File: src/rtl/boot_loader.sv
// Framed byte-stream loader: assembles little-endian words into instruction memory
// and releases the core from reset once the payload checksum verifies.
module boot_loader #(
  parameter int unsigned MAX_WORDS      = 256,
  parameter logic [31:0] BASE_ADDR      = 32'h0000_0000,
  parameter int unsigned TIMEOUT_CYCLES = 1000000
) (
  input  logic        clk,
  input  logic        reset,
  input  logic        rx_valid,
  input  logic [7:0]  rx_data,
  output logic        rx_ready,
  output logic        imem_we,
  output logic [31:0] imem_addr,
  output logic [31:0] imem_wdata,
  output logic        core_reset,
  output logic        done,
  output logic        error
);

  localparam logic [2:0] S_IDLE   = 3'd0;
  localparam logic [2:0] S_LEN_LO = 3'd1;
  localparam logic [2:0] S_LEN_HI = 3'd2;
  localparam logic [2:0] S_DATA   = 3'd3;
  localparam logic [2:0] S_CHECK  = 3'd4;
  localparam logic [2:0] S_DONE   = 3'd5;
  localparam logic [2:0] S_ERROR  = 3'd6;

  localparam logic [7:0]  MAGIC      = 8'hA5;
  localparam logic [31:0] TIMEOUT_M1 = 32'(TIMEOUT_CYCLES - 1);

  logic [2:0]  state_q, state_d;
  logic [15:0] count_q, count_d;
  logic [15:0] word_idx_q, word_idx_d;
  logic [7:0]  xor_q, xor_d;
  logic [1:0]  byte_cnt_q, byte_cnt_d;
  logic [23:0] shift_q, shift_d;
  logic [31:0] idle_q, idle_d;
  logic        we_q, we_d;
  logic [31:0] addr_q, addr_d;
  logic [31:0] wdata_q, wdata_d;
  logic        core_reset_q, core_reset_d;
  logic        done_q, done_d;
  logic        accept;
  logic        timed;
  logic [15:0] n_words;

  assign rx_ready   = (state_q != S_DONE);
  assign accept     = rx_valid && rx_ready;
  assign timed      = (state_q == S_LEN_LO) || (state_q == S_LEN_HI) ||
                      (state_q == S_DATA)   || (state_q == S_CHECK);
  assign imem_we    = we_q;
  assign imem_addr  = addr_q;
  assign imem_wdata = wdata_q;
  assign core_reset = core_reset_q;
  assign done       = done_q;
  assign error      = (state_q == S_ERROR);

  always_comb begin
    state_d      = state_q;
    count_d      = count_q;
    word_idx_d   = word_idx_q;
    xor_d        = xor_q;
    byte_cnt_d   = byte_cnt_q;
    shift_d      = shift_q;
    we_d         = 1'b0;
    addr_d       = addr_q;
    wdata_d      = wdata_q;
    n_words      = {rx_data, count_q[7:0]};
    // done/core_reset follow the state one cycle later
    done_d       = (state_q == S_DONE);
    core_reset_d = (state_q != S_DONE);
    idle_d       = '0;
    if (timed && !accept) idle_d = idle_q + 32'd1;

    case (state_q)
      S_IDLE, S_ERROR: begin
        if (accept && rx_data == MAGIC) begin
          state_d    = S_LEN_LO;
          word_idx_d = '0;
          xor_d      = '0;
          byte_cnt_d = '0;
        end
      end
      S_LEN_LO: begin
        if (accept) begin
          count_d[7:0] = rx_data;
          state_d      = S_LEN_HI;
        end
      end
      S_LEN_HI: begin
        if (accept) begin
          count_d = n_words;
          if (32'(n_words) > MAX_WORDS) state_d = S_ERROR;
          else if (n_words == 16'd0)    state_d = S_CHECK;
          else                          state_d = S_DATA;
        end
      end
      S_DATA: begin
        if (accept) begin
          xor_d      = xor_q ^ rx_data;
          shift_d    = {rx_data, shift_q[23:8]};
          byte_cnt_d = byte_cnt_q + 2'd1;
          if (byte_cnt_q == 2'd3) begin
            we_d       = 1'b1;
            wdata_d    = {rx_data, shift_q};
            addr_d     = BASE_ADDR + {14'd0, word_idx_q, 2'b00};
            word_idx_d = word_idx_q + 16'd1;
            if (word_idx_q == count_q - 16'd1) state_d = S_CHECK;
          end
        end
      end
      S_CHECK: begin
        if (accept) state_d = (rx_data == xor_q) ? S_DONE : S_ERROR;
      end
      S_DONE: ;
      default: state_d = S_IDLE;
    endcase

    if (timed && !accept && idle_q == TIMEOUT_M1) begin
      state_d = S_ERROR;
      idle_d  = '0;
    end
  end

  always_ff @(posedge clk or posedge reset) begin
    if (reset) begin
      state_q      <= S_IDLE;
      count_q      <= '0;
      word_idx_q   <= '0;
      xor_q        <= '0;
      byte_cnt_q   <= '0;
      shift_q      <= '0;
      idle_q       <= '0;
      we_q         <= 1'b0;
      addr_q       <= BASE_ADDR;
      wdata_q      <= '0;
      core_reset_q <= 1'b1;
      done_q       <= 1'b0;
    end else begin
      state_q      <= state_d;
      count_q      <= count_d;
      word_idx_q   <= word_idx_d;
      xor_q        <= xor_d;
      byte_cnt_q   <= byte_cnt_d;
      shift_q      <= shift_d;
      idle_q       <= idle_d;
      we_q         <= we_d;
      addr_q       <= addr_d;
      wdata_q      <= wdata_d;
      core_reset_q <= core_reset_d;
      done_q       <= done_d;
    end
  end

endmodule

File: config.mk
export PLATFORM = ihp-sg13g2
export DESIGN_NAME = boot_loader
export DESIGN_NICKNAME = d
export VERILOG_FILES = /design/src/rtl/boot_loader.sv
export SDC_FILE = /design/constraint.sdc
export NUM_CORES = 1
export LEC_CHECK = 0
export ABC_AREA = 1
export BUFFER_PORTS_ARGS = -buffer_cell sg13g2_buf_2
export CAP_MARGIN = 10
export CORE_MARGIN = 20
export CORE_UTILIZATION = 40
export DETAILED_ROUTE_END_ITERATION = 10
export PLACE_DENSITY_LB_ADDON = 0.3
export SYNTH_ARGS = -nofsm -noshare
export SYNTH_HDL_FRONTEND = slang
export SYNTH_SLANG_ARGS = --single-unit
File: constraint.sdc
create_clock -name clk -period 3.6 [get_ports clk]
set_clock_uncertainty 0.2 [all_clocks]
set_input_delay 0.72 -clock clk [delete_from_list [all_inputs] [get_ports clk]]
set_output_delay 0.72 -clock clk [all_outputs]
set_load 0.05 [all_outputs]
File: ihp-sg13g2_excerpts/config.mk
# Excerpt of ihp-sg13g2/config.mk
# A value set with ?= is a default, which the design's own settings replace.
export DONT_USE_CELLS += \
sg13g2_lgcp_1 \
sg13g2_sighold \
sg13g2_slgcp_1 \
sg13g2_dfrbp_2
export IO_PLACER_V ?= Metal2
export IO_PLACER_H ?= Metal3
export MIN_ROUTING_LAYER    ?= Metal2
export MAX_ROUTING_LAYER    ?= Metal5
File: ihp-sg13g2_excerpts/tech.lef
# Excerpt of ihp-sg13g2/lef/sg13g2_tech.lef
LAYER Metal2
  TYPE ROUTING ;
  DIRECTION VERTICAL ;
  PITCH 0.48 ;
  WIDTH 0.20 ;
END Metal2
LAYER Metal3
  TYPE ROUTING ;
  DIRECTION HORIZONTAL ;
  PITCH 0.42 ;
  WIDTH 0.20 ;
END Metal3
LAYER Metal4
  TYPE ROUTING ;
  DIRECTION VERTICAL ;
  PITCH 0.48 ;
  WIDTH 0.20 ;
END Metal4
LAYER Metal5
  TYPE ROUTING ;
  DIRECTION HORIZONTAL ;
  PITCH 0.42 ;
  WIDTH 0.20 ;
END Metal5
# Excerpt of ihp-sg13g2/lef/sg13g2_stdcell.lef
SITE CoreSite
  CLASS CORE ;
  SIZE 0.48 BY 3.78 ;
END CoreSite
File: ihp-sg13g2_excerpts/setRC.tcl
# Excerpt of ihp-sg13g2/setRC.tcl
# Resistance in kohm and capacitance in pF, per um of wire. Final timing uses extracted values instead.
set_layer_rc -layer Metal2 -resistance 2.53519E-03 -capacitance 1.69121E-04
set_layer_rc -layer Metal3 -resistance 1.54329E-03 -capacitance 1.82832E-04
set_layer_rc -layer Metal4 -resistance 6.31424E-04 -capacitance 1.66454E-04
set_layer_rc -layer Metal5 -resistance 6.84051E-04 -capacitance 8.57431E-05
set_wire_rc -signal -resistance 2.07259E-03 -capacitance 1.73072E-04
set_wire_rc -clock -resistance 2.48603E-03 -capacitance 1.44812E-04
File: ihp-sg13g2_excerpts/cells.lib
/* An excerpt, not the whole library; the values are those that the flow read. It holds, for a
   selection of cell families, the type with the most instances after synthesis. It also covers part
   of the worst setup path after synthesis. Delay tables are given for some arcs of that path, cut
   to the rows and columns near its slews and loads. Further tables are examples, with their first
   few index points only. Other cells, attributes and tables are omitted. */
/* ihp-sg13g2/lib/sg13g2_stdcell_typ_1p20V_25C.lib */
library (sg13g2_stdcell_typ_1p20V_25C) {
  delay_model : table_lookup;
  capacitive_load_unit (1,pf);
  leakage_power_unit : "1pW";
  time_unit : "1ns";
  voltage_unit : "1V";
  input_threshold_pct_fall : 50;
  input_threshold_pct_rise : 50;
  nom_temperature : 25;
  nom_voltage : 1.2;
  output_threshold_pct_fall : 50;
  output_threshold_pct_rise : 50;
  slew_lower_threshold_pct_fall : 20;
  slew_lower_threshold_pct_rise : 20;
  slew_upper_threshold_pct_fall : 80;
  slew_upper_threshold_pct_rise : 80;
  operating_conditions (sg13g2_stdcell_typ_1p20V_25C) {
    process : 1;
    temperature : 25;
    voltage : 1.2;
  }
  power_lut_template (POWER_7x7ds1) {
    variable_1 : input_transition_time;
    variable_2 : total_output_net_capacitance;
  }
  lu_table_template (TIMING_DELAY_7x7ds1) {
    variable_1 : input_net_transition;
    variable_2 : total_output_net_capacitance;
  }
  power_lut_template (passive_POWER_7x1ds1) {
    variable_1 : input_transition_time;
  }
  cell (sg13g2_and3_1) {
    area : 12.7008;
    pin (X) {
      direction : "output";
      function : "(A*B*C)";
      timing () {
        related_pin : "A";
        timing_sense : positive_unate;
        timing_type : combinational;
        cell_rise (TIMING_DELAY_7x7ds1) {
          index_1 ("0.0186, 0.0966");
          index_2 ("0.001, 0.0234");
          values ( \
            "0.0899004, 0.165508", \
            "0.1217, 0.197818" \
          );
        }
      }
    }
    pin (A) {
      direction : "input";
      capacitance : 0.00253572;
    }
    pin (B) {
      direction : "input";
      capacitance : 0.00251441;
    }
    pin (C) {
      direction : "input";
      capacitance : 0.00252248;
    }
  }
  cell (sg13g2_buf_1) {
    area : 7.2576;
    pin (X) {
      direction : "output";
      function : "A";
      timing () {
        related_pin : "A";
        timing_sense : positive_unate;
        timing_type : combinational;
        cell_rise (TIMING_DELAY_7x7ds1) {
          index_1 ("0.0186, 0.0966");
          index_2 ("0.0234, 0.039, 0.0648");
          values ( \
            "0.115315, 0.158891, 0.230819", \
            "0.149228, 0.192875, 0.26469" \
          );
        }
      }
    }
    pin (A) {
      direction : "input";
      capacitance : 0.00226339;
    }
  }
  cell (sg13g2_dfrbpq_1) {
    area : 48.9888;
    cell_leakage_power : 510.516;
    pin (Q) {
      direction : "output";
      function : "IQ";
    }
    pin (CLK) {
      direction : "input";
      capacitance : 0.00276968;
      internal_power () {
        rise_power (passive_POWER_7x1ds1) {
          index_1 ("0.0186, 0.0966, 0.174");
          values ( \
            "0.0110468, 0.0106605, 0.0106869" \
          );
        }
      }
    }
    pin (D) {
      direction : "input";
      capacitance : 0.00141962;
    }
    pin (RESET_B) {
      direction : "input";
      capacitance : 0.00508666;
    }
    ff (IQ,IQN) {
      clear : "RESET_B'";
      clocked_on : "CLK";
      next_state : "D";
    }
  }
  cell (sg13g2_inv_1) {
    area : 5.4432;
    cell_leakage_power : 63.0032;
    pin (Y) {
      direction : "output";
      function : "!(A)";
    }
    pin (A) {
      direction : "input";
      capacitance : 0.00286745;
    }
  }
  cell (sg13g2_nand2_1) {
    area : 7.2576;
    cell_leakage_power : 81.2456;
    pin (Y) {
      direction : "output";
      function : "!(A*B)";
      timing () {
        related_pin : "A";
        timing_sense : negative_unate;
        timing_type : combinational;
        cell_rise (TIMING_DELAY_7x7ds1) {
          index_1 ("0.0966, 0.174, 0.3294");
          index_2 ("0.001, 0.0234, 0.039");
          values ( \
            "0.0437056, 0.129513, 0.174291", \
            "0.0541793, 0.163308, 0.213434", \
            "0.0673349, 0.215685, 0.278617" \
          );
        }
      }
    }
    pin (A) {
      direction : "input";
      capacitance : 0.00288593;
    }
    pin (B) {
      direction : "input";
      capacitance : 0.00297812;
    }
  }
  cell (sg13g2_nor2_1) {
    area : 7.2576;
    cell_leakage_power : 82.9235;
    pin (Y) {
      direction : "output";
      function : "!(A+B)";
      timing () {
        related_pin : "B";
        timing_sense : negative_unate;
        timing_type : combinational;
        cell_rise (TIMING_DELAY_7x7ds1) {
          index_1 ("0.0186, 0.0966");
          index_2 ("0.001, 0.0234");
          values ( \
            "0.0354437, 0.167884", \
            "0.0583183, 0.203188" \
          );
        }
      }
      internal_power () {
        related_pin : "B";
        rise_power (POWER_7x7ds1) {
          index_1 ("0.0186, 0.0966");
          index_2 ("0.001, 0.0234");
          values ( \
            "0.00214703, 0.00254861", \
            "0.00206685, 0.00230515" \
          );
        }
      }
    }
    pin (A) {
      direction : "input";
      capacitance : 0.00304068;
    }
    pin (B) {
      direction : "input";
      capacitance : 0.00291906;
    }
  }
  cell (sg13g2_nor4_1) {
    area : 10.8864;
    pin (Y) {
      direction : "output";
      function : "!(A+B+C+D)";
      timing () {
        related_pin : "B";
        timing_sense : negative_unate;
        timing_type : combinational;
        cell_rise (TIMING_DELAY_7x7ds1) {
          index_1 ("0.0186, 0.0966");
          index_2 ("0.001, 0.0234");
          values ( \
            "0.110973, 0.377816", \
            "0.136035, 0.404107" \
          );
        }
      }
    }
    pin (A) {
      direction : "input";
      capacitance : 0.00298675;
    }
    pin (B) {
      direction : "input";
      capacitance : 0.003003;
    }
    pin (C) {
      direction : "input";
      capacitance : 0.00297233;
    }
    pin (D) {
      direction : "input";
      capacitance : 0.00283259;
    }
  }
  cell (sg13g2_o21ai_1) {
    area : 9.072;
    pin (Y) {
      direction : "output";
      function : "!((A1+A2)*B1)";
      timing () {
        related_pin : "A2";
        timing_sense : negative_unate;
        timing_type : combinational;
        cell_rise (TIMING_DELAY_7x7ds1) {
          index_1 ("0.0186, 0.0966, 0.174, 0.3294");
          index_2 ("0.001, 0.0234, 0.039");
          values ( \
            "0.0584838, 0.216364, 0.323736", \
            "0.0878974, 0.251992, 0.359716", \
            "0.108542, 0.286795, 0.394957", \
            "0.138326, 0.351492, 0.466028" \
          );
        }
      }
    }
    pin (A1) {
      direction : "input";
      capacitance : 0.00337155;
    }
    pin (A2) {
      direction : "input";
      capacitance : 0.0033406;
    }
    pin (B1) {
      direction : "input";
      capacitance : 0.00320963;
    }
  }
}
* Yosys cells after proc, flatten, opt, wreduce, memory -nomap -nowiden
Cells that the tools add are included.
Operators by class: $add $sub $neg 4, $lt $le $gt $ge 1, eq/ne operators 23, mux-type cells 29, bitwise operators 2, reductions and logical operators 19
Operators by type and width (number):
- 32-bit two-way mux | 2
- 16-bit two-way mux | 3
- 32-bit by 1-bit adder with 32-bit output, second input constant | 1
- 32-bit by 20-bit equality test with 1-bit output, second input constant | 1
- 16-bit one-hot mux with 2 select lines | 1
- 8-bit one-hot mux with 2 select lines | 2
- 3-bit two-way mux | 10
- 8-bit two-way mux | 3
- 3-bit one-hot mux with 6 select lines | 1
- 16-bit by 1-bit adder with 16-bit output, second input constant | 1
- 16-bit equality test | 1
- 16-bit by 9-bit greater-than comparator with 1-bit output, second input constant | 1
- 16-bit zero test | 1
- 16-bit by 1-bit subtractor with 16-bit output, second input constant | 1
- 3-bit by 2-bit inequality test with 1-bit output, second input constant | 4
- 3-bit equality test, second input constant | 3
- 3-bit AND reduction | 3
- 8-bit equality test | 1
- 8-bit equality test, second input constant | 1
- 8-bit AND reduction | 1
- 8-bit bitwise XOR | 1
- 3-bit by 2-bit equality test with 1-bit output, second input constant | 2
- 2-bit two-way mux | 3
- 3-bit by 1-bit inequality test with 1-bit output, second input constant | 2
- other kinds (17) | 28
Word-level totals: register bits 152, bits of input ports 11, output and inout bits 69, logic and storage cells 91

* Logic depth before layout (Yosys ltp)
depth after elaboration 8, mapped depth 20, gate-level depth less buffers 20

* Worst setup path before layout
No wires, ideal clock.
kind input to register, from in rx_data[5], to reg word_idx_q[13], library setup time 0.118 ns, data arrival time 2.280 ns, required time 3.282 ns, path slack 1.002 ns, stages on the path 14, buffers on the path 1, cells stage by stage buf_1 nand3_1 nor4_1 nand2_1 nand2_1 nand2_1 nor3_1 nand2_1 nor2_1 nand2_1 nor3_1 nand3_1 o21ai_1 and3_1
On the way: longest elaborated chain between the ends 4
Ends and longest elaborated chain:
- from (decl) | line 11 | input logic [7:0] rx_data,
- 8-bit equality test | line 78 | if (accept && rx_data == MAGIC) begin
- 1-bit logical AND | line 78
- 2-bit inequality test (no source line)
- 4-bit AND reduction (no source line)
- to (signal assigned) | line 143 | word_idx_q <= word_idx_d;
- to (decl) | line 34 | logic [15:0] word_idx_q, word_idx_d;
Every way passes these cells. A chain may end at the register's enable or synchronous reset.

* Worst setup path in the final report
from in rx_data[4], to reg word_idx_q[13]
The elaborated chain is that of the path after synthesis.

* Use of the excerpt's cells after synthesis
Cells by type:
- dfrbpq_1 | number 152, total area 7446.3 um2
- nor2_1 | number 116, total area 841.9 um2
- nand2_1 | number 112, total area 812.9 um2
- inv_1 | number 105, total area 571.5 um2
- o21ai_1 | number 48, total area 435.5 um2
- buf_1 | number 40, total area 290.3 um2
- nor4_1 | number 9, total area 98.0 um2
- and3_1 | number 2, total area 25.4 um2
- types not in the excerpt (21) | number 204, total area 2184.5 um2
- all cells | number 788, total area 12706.2 um2

* Slew, load and delay along the worst setup path after synthesis
No wires, ideal clock.
Launch: kind input to register, input arrival 0.7200 ns
Arc by arc:
- buf_1 | timing arc A->X, transitions rise->rise, input transition 0.0000 ns, load capacitance 0.0238 pF, cell delay 0.1083 ns, output arrival 0.8283 ns
- nand3_1 | timing arc A->Y, transitions rise->fall, input transition 0.1050 ns, load capacitance 0.0030 pF, cell delay 0.0846 ns, output arrival 0.9129 ns
- nor4_1 | timing arc B->Y, transitions fall->rise, input transition 0.0646 ns, load capacitance 0.0060 pF, cell delay 0.1856 ns, output arrival 1.0985 ns
- nand2_1 | timing arc A->Y, transitions rise->fall, input transition 0.1730 ns, load capacitance 0.0119 pF, cell delay 0.1313 ns, output arrival 1.2299 ns
- nand2_1 | timing arc A->Y, transitions fall->rise, input transition 0.1031 ns, load capacitance 0.0052 pF, cell delay 0.0611 ns, output arrival 1.2910 ns
- nand2_1 | timing arc A->Y, transitions rise->fall, input transition 0.0480 ns, load capacitance 0.0113 pF, cell delay 0.0853 ns, output arrival 1.3763 ns
- nor3_1 | timing arc C->Y, transitions fall->rise, input transition 0.0790 ns, load capacitance 0.0089 pF, cell delay 0.1467 ns, output arrival 1.5230 ns
- nand2_1 | timing arc A->Y, transitions rise->fall, input transition 0.1554 ns, load capacitance 0.0057 pF, cell delay 0.0897 ns, output arrival 1.6127 ns
- nor2_1 | timing arc B->Y, transitions fall->rise, input transition 0.0677 ns, load capacitance 0.0059 pF, cell delay 0.0808 ns, output arrival 1.6935 ns
- nand2_1 | timing arc A->Y, transitions rise->fall, input transition 0.0755 ns, load capacitance 0.0085 pF, cell delay 0.0827 ns, output arrival 1.7762 ns
- nor3_1 | timing arc C->Y, transitions fall->rise, input transition 0.0684 ns, load capacitance 0.0088 pF, cell delay 0.1423 ns, output arrival 1.9185 ns
- nand3_1 | timing arc A->Y, transitions rise->fall, input transition 0.1532 ns, load capacitance 0.0093 pF, cell delay 0.1412 ns, output arrival 2.0597 ns
- o21ai_1 | timing arc A2->Y, transitions fall->rise, input transition 0.1190 ns, load capacitance 0.0025 pF, cell delay 0.1054 ns, output arrival 2.1650 ns
- and3_1 | timing arc A->X, transitions rise->rise, input transition 0.0770 ns, load capacitance 0.0014 pF, cell delay 0.1151 ns, output arrival 2.2802 ns
End of the path: data arrival time 2.2802 ns, required time 3.2820 ns, path slack 1.0018 ns

==> results by group <==
Run status
  • Outcome: finished, violations left
  • Failing checks: fanout limit

Power
  • VDD IR max: 10.12 mV
  • Pleak: 1082 nW
  • Clk pwr share: 28.7%
  • Comb pwr share: 21.7%
  • Sequential power share: 49.6%
  • P_int: 0.004841 W
  • PwrDens: 438.7 nW/µm²
  • Sw Share: 26.67%
  • P_sw: 0.001761 W

Die
  • Die area: 47620 µm²
  • Die X: 218.2 µm
  • Placement Rows: 46
  • N_taps: 0
  • Die Height: 218.2 µm
  • Core area: 30880 µm²
  • Initial Utilization: 41.15%
  • Io pins: 80

Clock tree
  • Reg clk slew, reported paths: 0.03 ns
  • Resized cells post-CTS: 0
  • Count of hold-fix buffers inserted at cts: 0
  • Clock sinks: 152
  • Post-CTS Setup Bufs: 0
  • Worst-skew pair later-pin latency: 0.37 ns
  • H-tree Lvls: 5
  • CTS tree: done
  • Cts bufs inserted: 49
  • CTS Root Cell: buf_8
  • Clock buffer depth: 3

Finish
  • Fill cells: 1767
  • Nets: 944
  • ANT cells: 0
  • FF/Latch Area: 7446 µm²
  • Share of layout cells above drive strength 1: 13.21%
  • Final core occ: 48.74%
  • Area of the multi-input gates: 4382 µm²
  • Layout Area Growth over Synthesis: 18.45%

Critical path
  • Flop2flop setup slack: 0.90 ns
  • Startpoint types: input pin
  • Crit Path Category: input pin to flip-flop
  • RR Startpoint: state_q[2]$_DFFE_PP0P_
  • Reg2Reg Depth: 14
  • Worst-path maximum fanout: 4
  • Worst Path Required: 3.66 ns
  • R2r endpoint: word_idx_q[13]$_DFFE_PP0P_
  • Worst setup path startpoint: rx_data[4]
  • Critical Path End Type: flip-flop
  • Worst endpoint data arrival time: 3.09 ns

Synth
  • Synth top area share: 58.60%
  • Sequential share of the synthesized area: 58.60%
  • Syn Std Cell Area: 12710 µm²
  • Largest cells by area after synthesis: dfrbpq_1 59%, nor2_1 6.6%, nand2_1 6.4%
  • Biggest area consumer among synthesized cells: dfrbpq_1
  • Yosys reg bits: 152
  • Synth warnings: 1
  • Post-synth cell types: 29
  • Mapped Avg Cell Area: 16.12 µm²
  • Cells after Synth: 788
  • Synth Flop Type: dfrbpq_1

Drt
  • Overall routed net length: 22220 µm
  • Wire per inst: 23.66 µm
  • Drc violations: 0
  • DR WL Metal4: 188 µm
  • Metal3 WL: 10570 µm
  • Vias: 5322
  • Top Layer Used: Metal4
  • DR vias/cell: 5.668
  • Drt first pass iters: 4
  • Starting DRC count in detailed routing: 197
  • Final ANT Viol Nets: 0
  • Routed length on Metal2: 11460 µm

Min path
  • Hold depth: 2
  • Hold Path Origin: shift_q[17]$_DFFE_PP0P_
  • Hold Path Class: flip-flop to flip-flop
  • Hold Path Sink: shift_q[9]$_DFFE_PP0P_

STA
  • Setup TNS: 0 ns
  • Final hold slack: 0.07867 ns
  • Final Hold Viols: 0
  • Final setup viols: 0
  • Worst Max-Slew Pin Slew: 0.4529 ns
  • Fmax: 330.0 MHz
  • Fin crit period: 3.030 ns
  • Max-fanout violation count: 1
  • Fin crit share: 84.17%
  • RSZ-0062 raised after global routing: no
  • Count of final max-slew check failures: 0
  • Slew Limit Headroom: 81.94%

Global routing
  • Number of global-route vias before repair: 5559
  • Antenna violations before repair: 0
  • First-pass GRT wire length: 35280 µm
  • Gr ovfl total: 0
  • Largest net degree at the start of global routing: 17
  • Total GRT Usage: 6.356%

Place
  • Port bufs: 63
  • Final weighted congestion in routability-driven placement: 0.5072
  • Hpwl dp: 17200 µm

Job
  • Max Cap Viol: 0
[worst max-delay path, cell delays in order]
cell	delay, ns
buf_2	0.07
inv_1	0.10
nand4_1	0.23
nor4_1	0.35
nand2_1	0.23
nand2_1	0.14
nand2_1	0.14
nor3_1	0.18
nand2_1	0.11
nor2_1	0.09
nand2_1	0.09
nor3_1	0.21
nand3_1	0.18
o21ai_1	0.12
and3_1	0.12
[how the worst max path moves through the flow]
stage | slack [ns] | to
2_1_floorplan | 1.00 | word_idx_q[13]$_DFFE_PP0P_
3_3_place_gp | 0.29 | word_idx_q[13]$_DFFE_PP0P_
3_5_place_dp | 0.22 | word_idx_q[13]$_DFFE_PP0P_
4_1_cts | 0.58 | word_idx_q[13]$_DFFE_PP0P_
5_1_grt | 0.27 | word_idx_q[12]$_DFFE_PP0P_
6_report | 0.57 | word_idx_q[13]$_DFFE_PP0P_
[area by class of cell]
type,count,area share [%]
sequential,152,49.48
multi-input combinational,489,29.11
clock buffer,49,9.994
timing repair buffer,120,6.546
inverter,105,3.810
tie,16,0.7716
clock inverter,8,0.2893
[stage by stage]
| step | worst slack (ns) | instance area, µm² | power [W] | std cells |
|---|---|---|---|---|
| 3_5_place_dp | 0.2219 | 13500 | 0.004747 | 882 |
| 4_1_cts | 0.5796 | 15050 | 0.006659 | 939 |
| 3_3_place_gp | 0.2936 | 13500 | 0.004739 | 882 |
| 5_1_grt | 0.2691 | 15050 | 0.006904 | 939 |
| 2_1_floorplan | 1.002 | 12820 | 0.004299 | 803 |
| 6_report | 0.5697 | 15050 | 0.006602 | 939 |
[cells in the mapped netlist, drive strengths merged (2+ instances only)]
library cell / n
nor4: 9
mux2: 10
nand3: 19
and3: 2
nand2: 114
buf: 41
xnor2: 18
nor2b: 7
o21ai: 48
a21oi: 60
a221oi: 2
inv: 105
xor2: 9
nor2: 118
dfrbpq: 152
nand4: 9
nand3b: 3
nand2b: 5
nor3: 53
[power groups by stage]
stage | clock network, W | registers [W] | logic, W
2_1_floorplan | 0 | 0.00364 | 0.000664
3_3_place_gp | 0 | 0.00330 | 0.00144
3_5_place_dp | 0 | 0.00330 | 0.00145
4_1_cts | 0.00192 | 0.00328 | 0.00146
5_1_grt | 0.00199 | 0.00332 | 0.00158
6_report | 0.00190 | 0.00327 | 0.00143
[registers in the layout, indices dropped and copies added (netlist names)]
name	count
core_reset	1
idle_q	32
done	1
xor_q	8
state_q	3
imem_addr	16
imem_wdata	32
imem_we	1
shift_q	24
byte_cnt_q	2
count_q	16
word_idx_q	16
[routing by layer]
layer | global-route usage (%) | vias to the layer above
Metal2 | 14.73 | 2361
Metal3 | 11.06 | 36
Metal4 | 0 | 0
Metal5 | 0 | -
Metal1 | - | 2925
[logic make-up (layout without fill, tap and decap cells)]
family          count (synthesis)  in the layout  share of synthesized area (%)
simple gates                  341            341                          21.95
other cells                     1             16                        0.05712
flops                         152            152                          58.60
xor+xnor                       27             27                          3.084
buf+inv                       146            282                          6.854
mux                            10             10                          1.428
compound gates                111            111                          8.025
[cells in the final DEF, fill, tap and decap left out, types with 6 or more instances in the layout]
cell,n
dfrbpq_1,152
buf_8,33
a21oi_1,60
inv_1,112
nor2_1,116
buf_1,57
xnor2_1,18
xor2_1,9
nand3_1,19
nor3_1,48
tielo,16
buf_16,16
mux2_1,10
nor2b_1,6
nand2_1,112
nor4_1,9
buf_2,63
nand4_1,9
o21ai_1,48
Note: power is estimated with default switching activity, not from simulation.
